This run uses the ASAP7 PDK with modified .lib files. The gates' delay, capacitance and power values were changed, so the results differ from those of the original ASAP7. The other PDK files (.lef, .gds, wire RC) are unchanged.

$ cat src/rtl/ps2_host_tx.sv
// PS/2 host-to-device transmitter. Accepts one command byte, runs the
// request-to-send sequence on the open-drain clock/data lines, shifts the
// frame out on device clock falls and reports the device ACK.
// Optional build macro: PS2_TX_RETRY_EN (automatic retry on NACK/timeout,
// adds the retry_cnt output).
//
// Handshake: tx_data is accepted on a clock edge where tx_valid and
// tx_ready are both 1; tx_ready is high only in IDLE, and tx_valid is
// ignored otherwise.
module ps2_host_tx #(
  parameter int CLK_HZ     = 50000000,
  parameter int INHIBIT_US = 120,
  parameter int TIMEOUT_US = 20000,
  parameter int MAX_RETRY  = 2
) (
  input  logic       clk,
  input  logic       reset,
  input  logic [7:0] tx_data,
  input  logic       tx_valid,
  output logic       tx_ready,
  input  logic       ps2_clk_in,
  input  logic       ps2_data_in,
  output logic       ps2_clk_oe,
  output logic       ps2_data_oe,
  output logic       busy,
  output logic       rx_inhibit,
  output logic       done,
  output logic       ack_ok,
  output logic       err_timeout
`ifdef PS2_TX_RETRY_EN
  ,
  output logic [1:0] retry_cnt
`endif
);

  localparam int INHIBIT_CYC = (CLK_HZ / 1000000) * INHIBIT_US;
  localparam int TIMEOUT_CYC = (CLK_HZ / 1000000) * TIMEOUT_US;
  localparam int CNT_W       = $clog2(INHIBIT_CYC + 1);
  localparam int TMR_W       = $clog2(TIMEOUT_CYC + 1);

  typedef enum logic [2:0] {
    S_IDLE, S_INHIBIT, S_RTS, S_XFER, S_ACK, S_WAIT_REL, S_DONE
  } state_t;

  // state is kept as a named signal so checkers can bind to it directly
  state_t             state, state_d;
  logic [CNT_W-1:0]   cnt, cnt_d;
  logic [TMR_W-1:0]   timer, timer_d;
  logic [3:0]         bit_cnt, bit_cnt_d;
  logic [9:0]         shreg, shreg_d;
  logic               ack_reg, ack_reg_d;
  logic               data_oe_d, clk_oe_d, done_d, ack_ok_d, err_d;
  logic               failed, failed_tmo, tmo_hit;
  logic [2:0]         clk_s, data_s;
  logic               dev_fall;

`ifdef PS2_TX_RETRY_EN
  logic [7:0] byte_q, byte_d;
  logic [1:0] retry_d;
`else
  // Retries are compiled out; MAX_RETRY only shapes the retry build.
  if (MAX_RETRY > 3) begin : g_retry_unused
  end
`endif

  assign dev_fall   = clk_s[2] & ~clk_s[1];
  // timer counts cycles elapsed since the last fall, so done lands exactly
  // TIMEOUT_CYC cycles after it; a fall always wins over the timeout
  assign tmo_hit    = ~dev_fall && (timer == TMR_W'(TIMEOUT_CYC - 1));
  assign rx_inhibit = busy;

  // three-stage synchronisers on both raw pin levels (idle lines read high)
  always_ff @(posedge clk) begin
    if (reset) begin
      clk_s  <= 3'b111;
      data_s <= 3'b111;
    end else begin
      clk_s  <= {clk_s[1:0], ps2_clk_in};
      data_s <= {data_s[1:0], ps2_data_in};
    end
  end

  // next-state and next-output logic; every pin and status output is registered
  always_comb begin
    state_d    = state;
    cnt_d      = cnt;
    timer_d    = timer;
    bit_cnt_d  = bit_cnt;
    shreg_d    = shreg;
    ack_reg_d  = ack_reg;
    data_oe_d  = ps2_data_oe;
    done_d     = 1'b0;
    ack_ok_d   = 1'b0;
    err_d      = 1'b0;
    failed     = 1'b0;
    failed_tmo = 1'b0;
`ifdef PS2_TX_RETRY_EN
    byte_d     = byte_q;
    retry_d    = retry_cnt;
`endif
    case (state)
      S_IDLE: begin
        data_oe_d = 1'b0;
        if (tx_valid && tx_ready) begin
          shreg_d = {1'b1, ~^tx_data, tx_data};
          cnt_d   = CNT_W'(INHIBIT_CYC);
          state_d = S_INHIBIT;
`ifdef PS2_TX_RETRY_EN
          byte_d  = tx_data;
          retry_d = 2'd0;
`endif
        end
      end
      S_INHIBIT: begin
        // cnt==1 marks the last of INHIBIT_CYC cycles with only clock held
        if (cnt <= CNT_W'(1)) begin
          data_oe_d = 1'b1;
          state_d   = S_RTS;
        end else begin
          cnt_d = cnt - 1'b1;
        end
      end
      S_RTS: begin
        bit_cnt_d = 4'd0;
        timer_d   = TMR_W'(1);
        state_d   = S_XFER;
      end
      S_XFER: begin
        if (dev_fall) begin
          data_oe_d = ~shreg[0];
          shreg_d   = {1'b0, shreg[9:1]};
          bit_cnt_d = bit_cnt + 1'b1;
          timer_d   = TMR_W'(1);
          if (bit_cnt == 4'd9) state_d = S_ACK;
        end else if (tmo_hit) begin
          failed     = 1'b1;
          failed_tmo = 1'b1;
        end else begin
          timer_d = timer + 1'b1;
        end
      end
      S_ACK: begin
        data_oe_d = 1'b0;
        if (dev_fall) begin
          ack_reg_d = ~data_s[1];
          timer_d   = TMR_W'(1);
          state_d   = S_WAIT_REL;
        end else if (tmo_hit) begin
          failed     = 1'b1;
          failed_tmo = 1'b1;
        end else begin
          timer_d = timer + 1'b1;
        end
      end
      S_WAIT_REL: begin
        data_oe_d = 1'b0;
        if (clk_s[2] && data_s[2]) begin
          if (ack_reg) begin
            done_d   = 1'b1;
            ack_ok_d = 1'b1;
            state_d  = S_DONE;
          end else begin
            failed = 1'b1;
          end
        end else if (tmo_hit) begin
          failed     = 1'b1;
          failed_tmo = 1'b1;
        end else begin
          timer_d = timer + 1'b1;
        end
      end
      S_DONE: begin
        data_oe_d = 1'b0;
        state_d   = S_IDLE;
      end
      default: begin
        data_oe_d = 1'b0;
        state_d   = S_IDLE;
      end
    endcase

    // a NACK or timeout releases the lines and either retries or finishes
    if (failed) begin
      data_oe_d = 1'b0;
`ifdef PS2_TX_RETRY_EN
      if (retry_cnt < 2'(MAX_RETRY)) begin
        retry_d = retry_cnt + 1'b1;
        shreg_d = {1'b1, ~^byte_q, byte_q};
        cnt_d   = CNT_W'(INHIBIT_CYC);
        state_d = S_INHIBIT;
      end else
`endif
      begin
        done_d  = 1'b1;
        err_d   = failed_tmo;
        state_d = S_DONE;
      end
    end

    clk_oe_d = (state_d == S_INHIBIT) || (state_d == S_RTS);
  end

  // state and registered outputs; reset releases both lines immediately
  always_ff @(posedge clk) begin
    if (reset) begin
      state       <= S_IDLE;
      cnt         <= '0;
      timer       <= '0;
      bit_cnt     <= '0;
      shreg       <= '0;
      ack_reg     <= 1'b0;
      tx_ready    <= 1'b0;
      busy        <= 1'b0;
      ps2_clk_oe  <= 1'b0;
      ps2_data_oe <= 1'b0;
      done        <= 1'b0;
      ack_ok      <= 1'b0;
      err_timeout <= 1'b0;
`ifdef PS2_TX_RETRY_EN
      byte_q      <= '0;
      retry_cnt   <= '0;
`endif
    end else begin
      state       <= state_d;
      cnt         <= cnt_d;
      timer       <= timer_d;
      bit_cnt     <= bit_cnt_d;
      shreg       <= shreg_d;
      ack_reg     <= ack_reg_d;
      tx_ready    <= (state_d == S_IDLE);
      busy        <= (state_d != S_IDLE);
      ps2_clk_oe  <= clk_oe_d;
      ps2_data_oe <= data_oe_d;
      done        <= done_d;
      ack_ok      <= ack_ok_d;
      err_timeout <= err_d;
`ifdef PS2_TX_RETRY_EN
      byte_q      <= byte_d;
      retry_cnt   <= retry_d;
`endif
    end
  end

endmodule

$ cat config.mk
export PLATFORM = asap7
export DESIGN_NAME = ps2_host_tx
export DESIGN_NICKNAME = d
export VERILOG_FILES = /design/src/rtl/ps2_host_tx.sv
export SDC_FILE = /design/constraint.sdc
export NUM_CORES = 1
export LEC_CHECK = 0
export BUFFER_PORTS_ARGS = -buffer_cell BUFx2_ASAP7_75t_R
export CAP_MARGIN = 30
export CELL_PAD_IN_SITES_DETAIL_PLACEMENT = 2
export CELL_PAD_IN_SITES_GLOBAL_PLACEMENT = 2
export CORE_MARGIN = 1.5
export CORE_UTILIZATION = 39
export CORNER = WC
export DETAILED_ROUTE_END_ITERATION = 8
export PLACE_DENSITY_LB_ADDON = 0.1
export SLEW_MARGIN = 20
export SYNTH_ARGS = -nofsm -noshare
export SYNTH_HDL_FRONTEND = slang
export SYNTH_SLANG_ARGS = --single-unit
export TNS_END_PERCENT = 10
export WC_NLDM_LIB_FILES = /design/modified/asap7sc7p5t_AO_RVT_SS_nldm_211120.lib /design/modified/asap7sc7p5t_INVBUF_RVT_SS_nldm_220122.lib /design/modified/asap7sc7p5t_OA_RVT_SS_nldm_211120.lib /design/modified/asap7sc7p5t_SIMPLE_RVT_SS_nldm_211120.lib /design/modified/asap7sc7p5t_SEQ_RVT_SS_nldm_220123.lib
$ cat constraint.sdc
# times in ps, capacitances in fF
create_clock -name clk -period 640 [get_ports clk]
set_input_delay 128 -clock clk [delete_from_list [all_inputs] [get_ports clk]]
set_output_delay 128 -clock clk [all_outputs]
set_load 1 [all_outputs]
$ cat asap7_excerpts/config.mk
# From asap7/config.mk (excerpt)
# A value set with ?= is a default, which the design's own settings replace.
export DONT_USE_CELLS          = *x1p*_ASAP7* *xp*_ASAP7*
export DONT_USE_CELLS          += SDF* ICG*
export IO_PLACER_H             ?= M4
export IO_PLACER_V             ?= M5
export PLACE_DENSITY ?= 0.60
export MIN_ROUTING_LAYER       ?= M2
export MIN_CLK_ROUTING_LAYER   ?= M4
export MAX_ROUTING_LAYER       ?= M7
$ cat asap7_excerpts/tech.lef
# From asap7/lef/asap7_tech_1x_201209.lef (excerpt)
LAYER M1
  TYPE ROUTING ;
  DIRECTION VERTICAL ;
  PITCH 0.036 ;
  WIDTH 0.018 ;
END M1
LAYER M2
  TYPE ROUTING ;
  DIRECTION HORIZONTAL ;
  WIDTH 0.018 ;
  PITCH 0.045 0.036 ;
END M2
LAYER M3
  TYPE ROUTING ;
  DIRECTION VERTICAL ;
  PITCH 0.036 ;
  WIDTH 0.018 ;
END M3
LAYER M4
  TYPE ROUTING ;
  DIRECTION HORIZONTAL ;
  PITCH 0.048 ;
  WIDTH 0.024 ;
END M4
LAYER M5
  TYPE ROUTING ;
  DIRECTION VERTICAL ;
  PITCH 0.048 ;
  WIDTH 0.024 ;
END M5
LAYER M6
  TYPE ROUTING ;
  DIRECTION HORIZONTAL ;
  PITCH 0.064 ;
  WIDTH 0.032 ;
END M6
LAYER M7
  TYPE ROUTING ;
  DIRECTION VERTICAL ;
  PITCH 0.064 ;
  WIDTH 0.032 ;
  TYPE ROUTING ;
  DIRECTION VERTICAL ;
END M7
# From asap7/lef/asap7sc7p5t_28_R_1x_220121a.lef (excerpt)
SITE asap7sc7p5t
  CLASS CORE ;
  SIZE 0.054 BY 0.270 ;
END asap7sc7p5t
$ cat asap7_excerpts/setRC.tcl
# From asap7/setRC.tcl (excerpt)
# kohm/um and fF/um, for estimates until the routed wires are extracted.
set_layer_rc -layer M2 -resistance 4.62311E-02 -capacitance 1.84542E-01
set_layer_rc -layer M3 -resistance 3.63251E-02 -capacitance 1.53955E-01
set_layer_rc -layer M4 -resistance 2.03083E-02 -capacitance 1.89434E-01
set_layer_rc -layer M5 -resistance 1.93005E-02 -capacitance 1.71593E-01
set_layer_rc -layer M6 -resistance 1.18619E-02 -capacitance 1.76146E-01
set_layer_rc -layer M7 -resistance 1.25311E-02 -capacitance 1.47030E-01
set_wire_rc -signal -resistance 3.23151E-02 -capacitance 1.73323E-01
set_wire_rc -clock -resistance 5.13971E-02 -capacitance 1.44549E-01
$ cat asap7_excerpts/modified/cells.lib
/* modified .lib: these are not the original PDK's values */
/* Excerpt of the modified library that the flow read. Cells: for some kinds of gate, the type with
   the most instances after synthesis (run 1). It also covers part of the worst setup path after
   synthesis (run 1). Delay tables are given for some arcs of that path, cut to the rows and columns
   near its slews and loads. Of an arc's conditions, only those that set its delay on the path are
   kept. Further tables are examples, with their first few index points only. All files have the
   units and conditions of the first. Everything else is left out. */
/* /design/modified/asap7sc7p5t_AO_RVT_SS_nldm_211120.lib (modified) */
library (asap7sc7p5t_AO_RVT_SS_nldm_211120) {
  delay_model : table_lookup;
  capacitive_load_unit (1,ff);
  leakage_power_unit : "1pW";
  time_unit : "1ps";
  voltage_unit : "1V";
  nom_voltage : 0.63;
  lu_table_template (delay_template_7x7_x1) {
    variable_1 : input_net_transition;
    variable_2 : total_output_net_capacitance;
  }
  cell (AO21x1_ASAP7_75t_R) {
    area : 0.08748;
    leakage_power () {
      value : 893.519;
    }
    pin (Y) {
      direction : output;
      function : "(A1 * A2) + (B)";
      timing () {
        related_pin : "A2";
        timing_sense : positive_unate;
        timing_type : combinational;
        cell_fall (delay_template_7x7_x1) {
          index_1 ("20, 40");
          index_2 ("0.72, 1.44");
          values ( \
            "28.7772, 32.8031", \
            "33.8379, 37.8105" \
          );
        }
      }
      timing () {
        related_pin : "B";
        timing_sense : positive_unate;
        timing_type : combinational;
        when : "(!A1 * A2)";
        cell_fall (delay_template_7x7_x1) {
          index_1 ("20, 40");
          index_2 ("0.72, 1.44, 2.88");
          values ( \
            "30.7126, 34.7897, 41.7715", \
            "34.8545, 38.9338, 45.9378" \
          );
        }
      }
    }
    pin (A1) {
      direction : input;
      capacitance : 0.365299;
    }
    pin (A2) {
      direction : input;
      capacitance : 0.375059;
    }
    pin (B) {
      direction : input;
      capacitance : 0.37569;
    }
  }
}
/* /design/modified/asap7sc7p5t_INVBUF_RVT_SS_nldm_220122.lib (modified) */
library (asap7sc7p5t_INVBUF_RVT_SS_nldm_211120) {
  lu_table_template (delay_template_7x7_x1) {
    variable_1 : input_net_transition;
    variable_2 : total_output_net_capacitance;
  }
  power_lut_template (power_template_7x7_x1) {
    variable_1 : input_transition_time;
    variable_2 : total_output_net_capacitance;
  }
  cell (BUFx2_ASAP7_75t_R) {
    area : 0.0729;
    leakage_power () {
      value : 1753.89;
    }
    pin (Y) {
      direction : output;
      function : "A";
      timing () {
        related_pin : "A";
        timing_sense : positive_unate;
        timing_type : combinational;
        cell_rise (delay_template_7x7_x1) {
          index_1 ("10, 20");
          index_2 ("1.44, 2.88");
          values ( \
            "28.9346, 34.7882", \
            "32.8867, 38.6874" \
          );
        }
      }
      internal_power () {
        related_pin : "A";
        rise_power (power_template_7x7_x1) {
          index_1 ("5, 10");
          index_2 ("1.44, 2.88");
          values ( \
            "0.102701, 0.107378", \
            "0.101281, 0.105802" \
          );
        }
      }
    }
    pin (A) {
      direction : input;
      capacitance : 0.379875;
    }
  }
  cell (BUFx3_ASAP7_75t_R) {
    area : 0.08748;
    pin (Y) {
      direction : output;
      function : "A";
      timing () {
        related_pin : "A";
        timing_sense : positive_unate;
        timing_type : combinational;
        cell_rise (delay_template_7x7_x1) {
          index_1 ("20, 40, 80");
          index_2 ("1.44, 2.88, 5.76, 11.52");
          values ( \
            "29.8574, 33.9648, 41.3291, 55.2426", \
            "37.2335, 41.3882, 48.7193, 62.6229", \
            "47.9054, 52.2315, 59.7564, 73.7662" \
          );
        }
      }
    }
    pin (A) {
      direction : input;
      capacitance : 0.44078;
    }
  }
  cell (INVx1_ASAP7_75t_R) {
    area : 0.04374;
    leakage_power () {
      value : 346.507;
    }
    pin (Y) {
      direction : output;
      function : "!A";
      timing () {
        related_pin : "A";
        timing_sense : negative_unate;
        timing_type : combinational;
        cell_rise (delay_template_7x7_x1) {
          index_1 ("5, 10, 20");
          index_2 ("0.72, 1.44, 2.88");
          values ( \
            "8.74371, 12.8685, 21.0133", \
            "10.3008, 14.4541, 22.6082", \
            "13.3848, 17.6253, 25.7977" \
          );
        }
      }
    }
    pin (A) {
      direction : input;
      capacitance : 0.572978;
    }
  }
}
/* /design/modified/asap7sc7p5t_OA_RVT_SS_nldm_211120.lib (modified) */
library (asap7sc7p5t_OA_RVT_SS_nldm_211120) {
  lu_table_template (delay_template_7x7_x1) {
    variable_1 : input_net_transition;
    variable_2 : total_output_net_capacitance;
  }
  cell (OA21x2_ASAP7_75t_R) {
    area : 0.10206;
    leakage_power () {
      value : 1572.28;
    }
    pin (Y) {
      direction : output;
      function : "(A1 * B) + (A2 * B)";
      timing () {
        related_pin : "A1";
        timing_sense : positive_unate;
        timing_type : combinational;
        cell_rise (delay_template_7x7_x1) {
          index_1 ("5, 10");
          index_2 ("1.44, 2.88, 5.76");
          values ( \
            "29.8953, 35.6395, 45.6653", \
            "31.4111, 37.1632, 47.1923" \
          );
        }
      }
    }
    pin (A1) {
      direction : input;
      capacitance : 0.359104;
    }
    pin (A2) {
      direction : input;
      capacitance : 0.380047;
    }
    pin (B) {
      direction : input;
      capacitance : 0.372126;
    }
  }
}
/* /design/modified/asap7sc7p5t_SIMPLE_RVT_SS_nldm_211120.lib (modified) */
library (asap7sc7p5t_SIMPLE_RVT_SS_nldm_211120) {
  lu_table_template (delay_template_7x7_x1) {
    variable_1 : input_net_transition;
    variable_2 : total_output_net_capacitance;
  }
  power_lut_template (power_template_7x7_x1) {
    variable_1 : input_transition_time;
    variable_2 : total_output_net_capacitance;
  }
  cell (AND3x1_ASAP7_75t_R) {
    area : 0.08748;
    leakage_power () {
      value : 814.212;
    }
    pin (Y) {
      direction : output;
      function : "(A * B * C)";
      timing () {
        related_pin : "B";
        timing_sense : positive_unate;
        timing_type : combinational;
        cell_rise (delay_template_7x7_x1) {
          index_1 ("10, 20, 40, 80");
          index_2 ("0.72, 1.44");
          values ( \
            "28.2969, 33.0728", \
            "30.2627, 35.0212", \
            "34.0842, 38.8168", \
            "40.2758, 45.2083" \
          );
        }
      }
    }
    pin (A) {
      direction : input;
      capacitance : 0.444421;
    }
    pin (B) {
      direction : input;
      capacitance : 0.414018;
    }
    pin (C) {
      direction : input;
      capacitance : 0.413378;
    }
  }
  cell (NAND2x1_ASAP7_75t_R) {
    area : 0.08748;
    leakage_power () {
      value : 836.318;
    }
    pin (Y) {
      direction : output;
      function : "(!A) + (!B)";
      timing () {
        related_pin : "A";
        timing_sense : negative_unate;
        timing_type : combinational;
        cell_rise (delay_template_7x7_x1) {
          index_1 ("5, 10");
          index_2 ("0.72, 1.44, 2.88");
          values ( \
            "10.8693, 14.3158, 21.0635", \
            "12.0632, 15.5393, 22.315" \
          );
        }
      }
      internal_power () {
        related_pin : "B";
        rise_power (power_template_7x7_x1) {
          index_1 ("5, 10");
          index_2 ("0.72, 1.44");
          values ( \
            "0.105287, 0.10858", \
            "0.100963, 0.105087" \
          );
        }
      }
    }
    pin (A) {
      direction : input;
      capacitance : 0.82316;
    }
    pin (B) {
      direction : input;
      capacitance : 0.822755;
    }
  }
  cell (NOR2x1_ASAP7_75t_R) {
    area : 0.08748;
    leakage_power () {
      value : 1027.92;
    }
    pin (Y) {
      direction : output;
      function : "(!A * !B)";
      timing () {
        related_pin : "B";
        timing_sense : negative_unate;
        timing_type : combinational;
        cell_rise (delay_template_7x7_x1) {
          index_1 ("5, 10, 20");
          index_2 ("0.72, 1.44, 2.88");
          values ( \
            "8.77601, 12.1926, 18.8401", \
            "9.71683, 13.1488, 19.8495", \
            "11.8899, 15.2979, 22.0472" \
          );
        }
      }
    }
    pin (A) {
      direction : input;
      capacitance : 0.921401;
    }
    pin (B) {
      direction : input;
      capacitance : 0.936541;
    }
  }
  cell (OR3x1_ASAP7_75t_R) {
    area : 0.08748;
    leakage_power () {
      value : 1165.69;
    }
    pin (Y) {
      direction : output;
      function : "(A) + (B) + (C)";
      timing () {
        related_pin : "A";
        timing_sense : positive_unate;
        timing_type : combinational;
        cell_rise (delay_template_7x7_x1) {
          index_1 ("5, 10");
          index_2 ("0.72, 1.44, 2.88");
          values ( \
            "12.898, 16.1656, 22.4268", \
            "14.0673, 17.3509, 23.6417" \
          );
        }
      }
    }
    pin (A) {
      direction : input;
      capacitance : 0.422868;
    }
    pin (B) {
      direction : input;
      capacitance : 0.393395;
    }
    pin (C) {
      direction : input;
      capacitance : 0.393796;
    }
  }
  cell (XNOR2x2_ASAP7_75t_R) {
    area : 0.16038;
    leakage_power () {
      value : 2066.37;
    }
    pin (Y) {
      direction : output;
      function : "(A * B) + (!A * !B)";
      timing () {
        related_pin : "A";
        timing_sense : positive_unate;
        timing_type : combinational;
        when : "B";
        cell_rise (delay_template_7x7_x1) {
          index_1 ("5, 10, 20");
          index_2 ("1.44, 2.88");
          values ( \
            "21.9136, 25.9578", \
            "22.823, 26.8686", \
            "24.6155, 28.6536" \
          );
        }
      }
    }
    pin (A) {
      direction : input;
      capacitance : 0.712731;
    }
    pin (B) {
      direction : input;
      capacitance : 0.678445;
    }
  }
}
/* /design/modified/asap7sc7p5t_SEQ_RVT_SS_nldm_220123.lib (modified) */
library (asap7sc7p5t_SEQ_RVT_SS_nldm_220123) {
  lu_table_template (delay_template_7x7) {
    variable_1 : input_net_transition;
    variable_2 : total_output_net_capacitance;
  }
  power_lut_template (passive_power_template_7x1) {
    variable_1 : input_transition_time;
  }
  cell (DFFHQNx1_ASAP7_75t_R) {
    area : 0.2916;
    leakage_power () {
      value : 1794.5;
    }
    pin (QN) {
      direction : output;
      function : "IQN";
      timing () {
        related_pin : "CLK";
        timing_sense : non_unate;
        timing_type : rising_edge;
        cell_fall (delay_template_7x7) {
          index_1 ("5, 10, 20");
          index_2 ("1.44, 2.88, 5.76");
          values ( \
            "82.6591, 96.6525, 117.025", \
            "84.5943, 98.6017, 118.98", \
            "88.4664, 102.464, 122.85" \
          );
        }
      }
    }
    pin (CLK) {
      direction : input;
      capacitance : 0.330512;
      internal_power () {
        when : "(!D * !QN)";
        fall_power (passive_power_template_7x1) {
          index_1 ("5, 10");
          values ( \
            "0.374581, 0.372835" \
          );
        }
      }
    }
    pin (D) {
      direction : input;
      capacitance : 0.388297;
    }
    ff (IQN,IQNN) {
      clocked_on : "CLK";
      next_state : "!D";
    }
  }
}
# results with the modified .lib
# == Cells and area after synthesis (run 1), for the excerpt's cell types ==
# synth_cell_usage
cell_type,n,total_area_um2
DFFHQNx1,64,18.662
INVx1,37,1.618
BUFx2,34,2.479
NAND2x1,27,2.362
AND3x1,24,2.100
OR3x1,23,2.012
AO21x1,20,1.750
OA21x2,18,1.837
XNOR2x2,13,2.085
NOR2x1,9,0.787
BUFx3,8,0.700
other types (19),129,16.067
total,406,52.459

# == Slew, load and delay along the worst setup path after synthesis (run 1) ==
# Ideal clock, no wire load.
# synth_path_start
path_kind,register to register
launch_clk_at_ps,0.0
# synth_path_arcs
cell_type,pins,edges,input_slew_ps,load_cap_fF,cell_delay_ps
DFFHQNx1,CLK -> QN,rise -> fall,0.0,3.10,96.3
BUFx3,A -> Y,fall -> fall,61.0,4.10,53.5
AO21x1,B -> Y,fall -> fall,25.1,2.12,39.2
AO21x1,A2 -> Y,fall -> fall,26.1,1.28,33.4
NOR2x1,B -> Y,fall -> rise,18.2,2.56,20.1
BUFx3,A -> Y,rise -> rise,32.2,4.24,42.0
AND3x1,B -> Y,rise -> rise,29.4,0.38,29.8
BUFx2,A -> Y,rise -> rise,12.8,0.39,25.8
# synth_capture
arrival_ps,340.0
required_ps,610.5
path_slack_ps,270.5

# results with the modified .lib
==> results.toml, run 1 <==
[floorplan]
die_w_um = 14.6
core_area_um2 = 131
die_area_um2 = 213
initial_core_util = 0.400
die_height_um = 14.6
ios = 21
rows = 42

[timing]
fmax_mhz = 2490
tns_ps = 0
slew_headroom = 0.455
final-setup-viol-count = 0
rsz0062_at_grt = "false"
min_period_over_period = 0.628
maxSlewViolCount = 0
report.final.hold_viol_count = 0
worst_slew_pin_slew_ps = 175
fin_crit_ps = 402
finClkSkew_ps = 5.78

[placement]
place_congestion = 0.525
placedCellCount = 464
port-buffer-count = 20
dp_hpwl_um = 775
dpl_cell_area_um2 = 52.6

[worst_hold_path]
hold_class = "primary input to flop"
holdCritStartpoint = "ps2_data_in"
whs_path_depth = 2

[clock_tree]
path_clk_slew_ps = 31
numCtsBuffers = 9
cts.sinks = 64
ctsResizeCount = 0
cts_setup_buffers = 0
clock_latency_ps = 95
cts.path.max_buffers = 2
cts_tree = "done"
hold_buffers = 0
htree_levels = 3
root_buffer = "BUFx4"

[synthesis]
ys_ff_latch = 64
synth_top_area_share = 0.356
yosysSeqAreaShare = 0.356
syn_area_um2 = 52.5
syn_nets = 419
yosys-top-cells-area = "DFFHQNx1 (36%), AOI211x1 (5.3%), BUFx2 (4.7%)"
ys_types = 30
yosys_warnings = 1
ys.flop_type = "DFFHQNx1"
syn_inst = 406
synth.avg_cell_area_um2 = 0.129
yosys.area.top_type = "DFFHQNx1"
synth_most_common_cell = "DFFHQNx1"
async_reset_ff_frac = 0
ys_top_cells_by_count = "DFFHQNx1 (64), INVx1 (37), BUFx2 (34), NAND2x1 (27), AND3x1 (24)"

[setup_path]
critPathTopFamily = "simple AND/OR/NAND/NOR gates"
startpoint = "state[0]$_SDFF_PP0_"
critPathCaptureType = "flop"
worstPathArrival_ps = 476
crit_chain = "NOR3x1, OR3x1, AOI211x1, AND4x1, OA21x2"
crit_path_max_incr_delay_ps = 144
critical_path.max_fanout = 14
rrSetupSlack_ps = 238
critPathLaunchType = "flop"
worst-path-buf-inv = 0
worst-setup-path-type = "flop to flop"
cp_data_required_time_ps = 714
cp.depth = 5
slowest_stage = "DFFHQNx1"
rr_worst_depth = 5
r2r_start = "state[0]$_SDFF_PP0_"

[drt]
drtPass1Iterations = 3
wl_per_cell_um = 2.14
post_drt_via_cell_ratio = 7.04
drt-initial-drc-count = 109
m2_length_um = 423
wl_m3_um = 538
m4_length_um = 32
drtAntennaViolNets = 0
vias = 3371
drt-total-wl_mm = 1.02
drc = 0

[power]
power_mw = 0.257
power-per-cell-area_nw_per_um2 = 4760
power_leakage_nw = 404
irDropWorstVdd_mv = 1.47

[grt]
grt_pass1_wl_mm = 1.67
grt_use_total = 0.0614
grt_overflow = 0
grt_max_degree = 21
grt_pass1_vias = 3390

[layout]
final_cells = 479
syn_to_final_growth_pct = 2.83
regMostFlops = "timer"
largest_reg_flops = 20
drive_above_1_share = 0.294
fin_util = 0.412
reg_top3 = "timer (20), cnt (13), shreg (10)"
antennaDiodeCount = 0
stdcell_area_um2 = 53.9
finalNetCount = 404

[job]
maxCapViolCount = 0

[status]
outcome = "finished clean"
## metrics by stage
step,worst slack [ps],hold WS [ps]
floorplan,271,65.0
global placement,240,65.4
detailed placement,234,66.5
CTS,236,50.4
global route,218,45.1
finish,238,55.1
## layout by cell type, fill, tap and decap left out, types with 2 or more instances in the layout
master	n
DFFHQNx1	64
INVx1	37
NAND2x1	27
AND3x1	24
OR3x1	23
BUFx2	21
AO21x1	20
AND2x2	18
OA21x2	18
AOI211x1	16
OA211x2	14
XNOR2x2	13
OR4x1	13
AOI21x1	11
NOR2x1	9
AND4x1	9
OAI21x1	9
BUFx4	9
OR2x2	7
INVx2	6
AND5x1	6
OR5x1	5
NOR3x1	3
OA31x2	3
AO211x2	3
NAND3x1	2
## area by class of cell
cell class	instances	area (µm²)
clock buffers	11	1.11
multi-input cells	256	28.2
fillers	813	77.1
clock inverters	4	0.233
flip-flops and latches	64	18.7
repair buffers	21	1.60
inverters	39	1.74
well taps	84	2.45
## logic make-up (layout without fill, tap and decap cells)
logic type,count (synthesis),after routing,share of synthesized area
AOI/OAI and AO/OA,97,97,0.234
and+or+nand+nor,146,146,0.263
buffers and inverters,86,75,0.108
DFF,64,64,0.356
xor gates and xnor gates,13,13,0.0397
## where the power goes
group	internal, mW	switching (mW)
Clock	0.0184	0.0270
Sequential	0.101	0.0133
Combinational	0.0471	0.0492
Total	0.167	0.0896
## final timing paths
| path | to |
|---|---|
| setup reg to reg | timer[17]$_SDFFE_PP0P_ |
| hold reg to reg | clk_s[1]$_SDFF_PP1_ |
| setup / recovery | timer[17]$_SDFFE_PP0P_ |
| hold / removal | data_s[0]$_SDFF_PP1_ |
## per-layer routing
layer,global-route usage,part of all wire,vias to the layer above
M5,0.0232,0.029,0
M7,0,0,-
M1,-,-,1372
M6,0,0,0
M4,0.0153,0.031,29
M3,0.130,0.53,81
M2,0.129,0.41,1889
## worst reg2reg max path, delay by kind of cell (launching register included)
family | cells | stage delay [ps]
and+or+nand+nor | 3 | 151
DFF | 1 | 144
AOI/OAI and AO/OA | 2 | 89
(Power assumes the default switching activity.)
==> run 2, diff against run 1 <==
ABC_AREA = 1   (was not set)
clock period = 410 ps   (was 640 ps; I/O delays follow)
# results with the modified .lib
==> results.toml, run 2 <==
[status]
outcome = "finished clean"

[layout]
drive_above_1_share = 0.215
stdcell_area_um2 = 59.3
largest_reg_flops = 20
final_common_cell = "NAND2x1"
syn_to_final_growth_pct = 5.50
reg_top3 = "timer (20), cnt (13), shreg (10)"
finalNetCount = 475
regMostFlops = "timer"
final_cells = 554
antennaDiodeCount = 0
final_cell_mix = "NAND2x1 (73), DFFHQNx1 (64), INVx1 (55), NOR2x1 (38), AOI21x1 (33)"
fillers = 915

[timing]
tns_ps = 0
fin_crit_ps = 368
final-setup-viol-count = 0
maxSlewViolCount = 0
hold_ws_ps = 36.6
finClkSkew_ps = 5.71
fmax_mhz = 2720
report.final.hold_viol_count = 0
min_period_over_period = 0.898
slew_headroom = 0.662
worst_slew_pin_slew_ps = 108
rsz0062_at_grt = "false"

[drt]
drt-initial-drc-count = 48
drtPass1Iterations = 2
vias = 3466
drtAntennaViolNets = 0
wl_per_cell_um = 1.86
post_drt_via_cell_ratio = 6.26
drc = 0
drt-total-wl_mm = 1.03

[setup_path]
worst-setup-path-type = "flop to flop"
critical_path.max_fanout = 9
slowest_stage = "DFFHQNx1"
critPathCaptureType = "flop"
cp_data_required_time_ps = 484
worstPathArrival_ps = 442
worst-path-buf-inv = 2
critPathTopFamily = "simple AND/OR/NAND/NOR gates"
crit_path_max_incr_delay_ps = 115
path_common_cell = "INVx2"
critPathLaunchType = "flop"
crit_chain = "INVx2, OR4x1, NAND2x2, INVx2, AO21x1, AOI21x1"

[clock_tree]
cts_tree = "done"
htree_levels = 3
path_clk_slew_ps = 31
cts.path.max_buffers = 2
numCtsBuffers = 9
ctsResizeCount = 0
root_buffer = "BUFx4"
clock_latency_ps = 96
cts.sinks = 64

[floorplan]
die_area_um2 = 225
rows = 44
initial_core_util = 0.395
die_w_um = 15.0
die_height_um = 15.0
ios = 21
core_area_um2 = 142

[job]
maxCapViolCount = 0

[synthesis]
ys_ff_latch = 64
synth.avg_cell_area_um2 = 0.122
ys_top_cells_by_count = "NAND2x1 (73), DFFHQNx1 (64), INVx1 (55), NOR2x1 (38), AOI21x1 (33)"
yosys-top-cells-area = "DFFHQNx1 (33%), NAND2x1 (11%), AOI21x1 (6.9%)"
yosysSeqAreaShare = 0.332
yosys.area.top_type = "DFFHQNx1"
syn_nets = 473
ys.flop_type = "DFFHQNx1"
synth_most_common_cell = "NAND2x1"
syn_area_um2 = 56.2
ys_types = 34
synth_top_area_share = 0.332
syn_inst = 460
yosys_warnings = 1
async_reset_ff_frac = 0

[grt]
grt_use_total = 0.0587
use_m4 = 0.0151
grt_max_degree = 28
grt_overflow = 0
grtUsagem3 = 0.110
grt-busiest-layer = "M2"
grt.m2_usage = 0.141
grt_pass1_wl_mm = 1.71
grt_pass1_vias = 3570

[placement]
placedCellCount = 537
place_congestion = 0.524
dp_hpwl_um = 799
dpl_cell_area_um2 = 57.8
port-buffer-count = 20

[power]
power-per-cell-area_nw_per_um2 = 7460
power_leakage_nw = 448
irDropWorstVdd_mv = 2.21

[worst_hold_path]
hold_class = "primary input to flop"
run 2: cell type report:
cell class                      count  area, µm²  area share
Timing Repair Buffer               28       2.48      0.0418
Sequential cell                    64       18.7       0.315
Clock buffer                       11       1.15      0.0194
Clock inverter                      4      0.233     0.00394
Inverter                           61       2.78      0.0470
Tap cell                           88       2.57      0.0433
Multi-Input combinational cell    298       31.4       0.530
run 2: tightest hold or removal path: cells and delay by family:
family,cells,cell delay (ps)
and+or+nand+nor,1,22
buffers and inverters,2,53
run 2: power breakdown:
part           switching (mW)  internal, mW  leakage [nW]
Clock                  0.0429        0.0299          18.7
Sequential             0.0194         0.159          97.5
Combinational           0.113        0.0773           332
run 2: cell families after synthesis:
kind of cell,Yosys count,synth area share
AO/OA/AOI/OAI,90,0.177
XOR/XNOR,13,0.0371
buffers and inverters,98,0.109
flip-flops,64,0.332
AND/OR/NAND/NOR,195,0.344
run 2: path summary, 6_finish.rpt:
path | endpoint | depth (start not counted) | start | slack, ps
max | cnt[11]$_SDFFE_PP0P_ | 6 | state[2]$_SDFF_PP0_ | 42
min | clk_s[0]$_SDFF_PP1_ | 3 | ps2_clk_in | 37
min reg2reg | data_s[1]$_SDFF_PP1_ | 1 | data_s[0]$_SDFF_PP1_ | 66
max reg2reg | cnt[11]$_SDFFE_PP0P_ | 6 | state[2]$_SDFF_PP0_ | 42
run 2: metrics by stage:
step	setup WS [ps]	util	power, mW
after floorplan	35.3	-	0.352
after global placement	45.7	0.406	0.373
after detailed placement	40.6	0.406	0.376
after CTS	40.3	0.415	0.448
after global routing	27.5	0.416	0.464
final	41.9	0.416	0.442
run 2: metal layers:
metal  up-vias  wire, µm
M6           0         0
M4          20        37
M7           -         0
M3          77       467
M5           0        22
M2        1910       504
M1        1459         -
run 2: what timing repair did:
action,in CTS,in global routing
hold buffers,0,2
endpoints found under the hold margin,0,2
setup buffers,0,0
==> run 3, diff against run 2 <==
ABC_AREA = not set   (was 1)
# results with the modified .lib
==> results.toml, run 3 (same netlist as run 1, synthesis figures left out) <==
[status]
outcome = "finished clean"

[grt]
grt_use_total = 0.0623
grt_overflow = 0
grt_pass1_vias = 3522
grtUsagem3 = 0.136
use_m4 = 0.0195
grt-busiest-layer = "M3"
grt_max_degree = 24
grt.m2_usage = 0.126
grt_pass1_wl_mm = 1.69

[drt]
drc = 0
drt-initial-drc-count = 79
post_drt_via_cell_ratio = 6.94
drt-total-wl_mm = 1.02
drtPass1Iterations = 2
drtAntennaViolNets = 0
vias = 3371
wl_per_cell_um = 2.09

[setup_path]
critPathTopFamily = "flip-flops"
r2r-end = "timer[3]$_SDFFE_PP0P_"
worst-setup-path-type = "flop to flop"
critPathLaunchType = "flop"
rrSetupSlack_ps = 34
worstSetupEndpoint = "timer[3]$_SDFFE_PP0P_"
startpoint = "state[1]$_SDFF_PP0_"
worstPathArrival_ps = 465
cp_data_required_time_ps = 499
r2r_start = "state[1]$_SDFF_PP0_"
crit_path_max_incr_delay_ps = 116
cp.depth = 5
slowest_stage = "DFFHQNx1"
rr_worst_depth = 5
crit_chain = "BUFx6f, AND5x1, AO21x1, NOR2x1, OA211x2"
worst-path-buf-inv = 1
critPathCaptureType = "flop"
critical_path.max_fanout = 16

[layout]
register_area_um2 = 18.7
final_common_cell = "DFFHQNx1"
largest_reg_flops = 20
fin_util = 0.422
syn_to_final_growth_pct = 5.45
reg_top3 = "timer (20), cnt (13), shreg (10)"
antennaDiodeCount = 0
multi_input_area_um2 = 28.2
regMostFlops = "timer"
fillers = 806
finalNetCount = 411
final_cells = 486
final_cell_mix = "DFFHQNx1 (64), INVx1 (37), NAND2x1 (27), AND3x1 (24)"
drive_above_1_share = 0.306

[job]
maxCapViolCount = 0

[timing]
finClkSkew_ps = 5.80
maxSlewViolCount = 0
report.final.hold_viol_count = 0
fin_crit_ps = 376
worst_slew_pin_slew_ps = 174
final-setup-viol-count = 0
tns_ps = 0
rsz0062_at_grt = "false"
slew_headroom = 0.455
fmax_mhz = 2660
min_period_over_period = 0.917

[worst_hold_path]
hold_class = "primary input to flop"
holdCritStartpoint = "reset"

[power]
irDropWorstVdd_mv = 1.76
power-per-cell-area_nw_per_um2 = 7630
power_leakage_nw = 438
power_mw = 0.422

[placement]
placedCellCount = 469
place_congestion = 0.516
port-buffer-count = 20
dp_hpwl_um = 756

[floorplan]
rows = 42
die_height_um = 14.6
ios = 21
core_area_um2 = 131
die_area_um2 = 213
die_w_um = 14.6
initial_core_util = 0.400

[clock_tree]
numCtsBuffers = 9
ctsResizeCount = 0
cts_tree = "done"
htree_levels = 3
cts.path.max_buffers = 2
cts.sinks = 64
path_clk_slew_ps = 32
root_buffer = "BUFx4"
clock_latency_ps = 95
-- run 3: where the power goes --
| group | leakage (nW) | total, mW | switching, mW | internal, mW |
|---|---|---|---|---|
| sequential | 97.4 | 0.175 | 0.0174 | 0.158 |
| combinational | 311 | 0.157 | 0.0812 | 0.0759 |
| clock | 29.5 | 0.0889 | 0.0420 | 0.0469 |
| total | 438 | 0.422 | 0.141 | 0.281 |
-- run 3: per-stage QoR --
| stage | worst slack, ps | cell area [µm²] | hold slack, ps |
|---|---|---|---|
| finish | 34.1 | 55.3 | 15.2 |
| global route | 14.6 | 55.3 | 7.47 |
| CTS | 33.4 | 55.2 | 3.19 |
| detailed placement | 36.1 | 53.3 | 66.2 |
| global placement | 40.4 | 53.3 | 66.2 |
| floorplan | 40.5 | 52.5 | 65.0 |
-- run 3: how the worst min path moves through the flow --
stage,end,cells after the start
after global placement,data_s[1]$_SDFF_PP1_,1
after CTS,data_s[0]$_SDFF_PP1_,2
after floorplan,clk_s[1]$_SDFF_PP1_,1
after global routing,shreg[9]$_SDFFE_PP0P_,2
final,shreg[9]$_SDFFE_PP0P_,2
after detailed placement,clk_s[1]$_SDFF_PP1_,1
-- run 3: repair_timing --
item,4_1_cts,5_1_grt
hold endpoints to repair,0,2
hold buffers,0,2
setup buffers,0,0
-- run 3: cell type report --
class                   count  share of cell area
well taps                  84              0.0443
inverters                  39              0.0314
clock buffers              14              0.0322
clock inverters             1             0.00105
multi-input cells         256               0.509
repair buffers             28              0.0448
flip-flops and latches     64               0.337
-- run 3: metal layers --
layer	vias up	wire length [µm]
M5	0	29
M7	-	0
M2	1878	401
M4	25	38
M1	1386	-
M3	82	549
M6	0	0
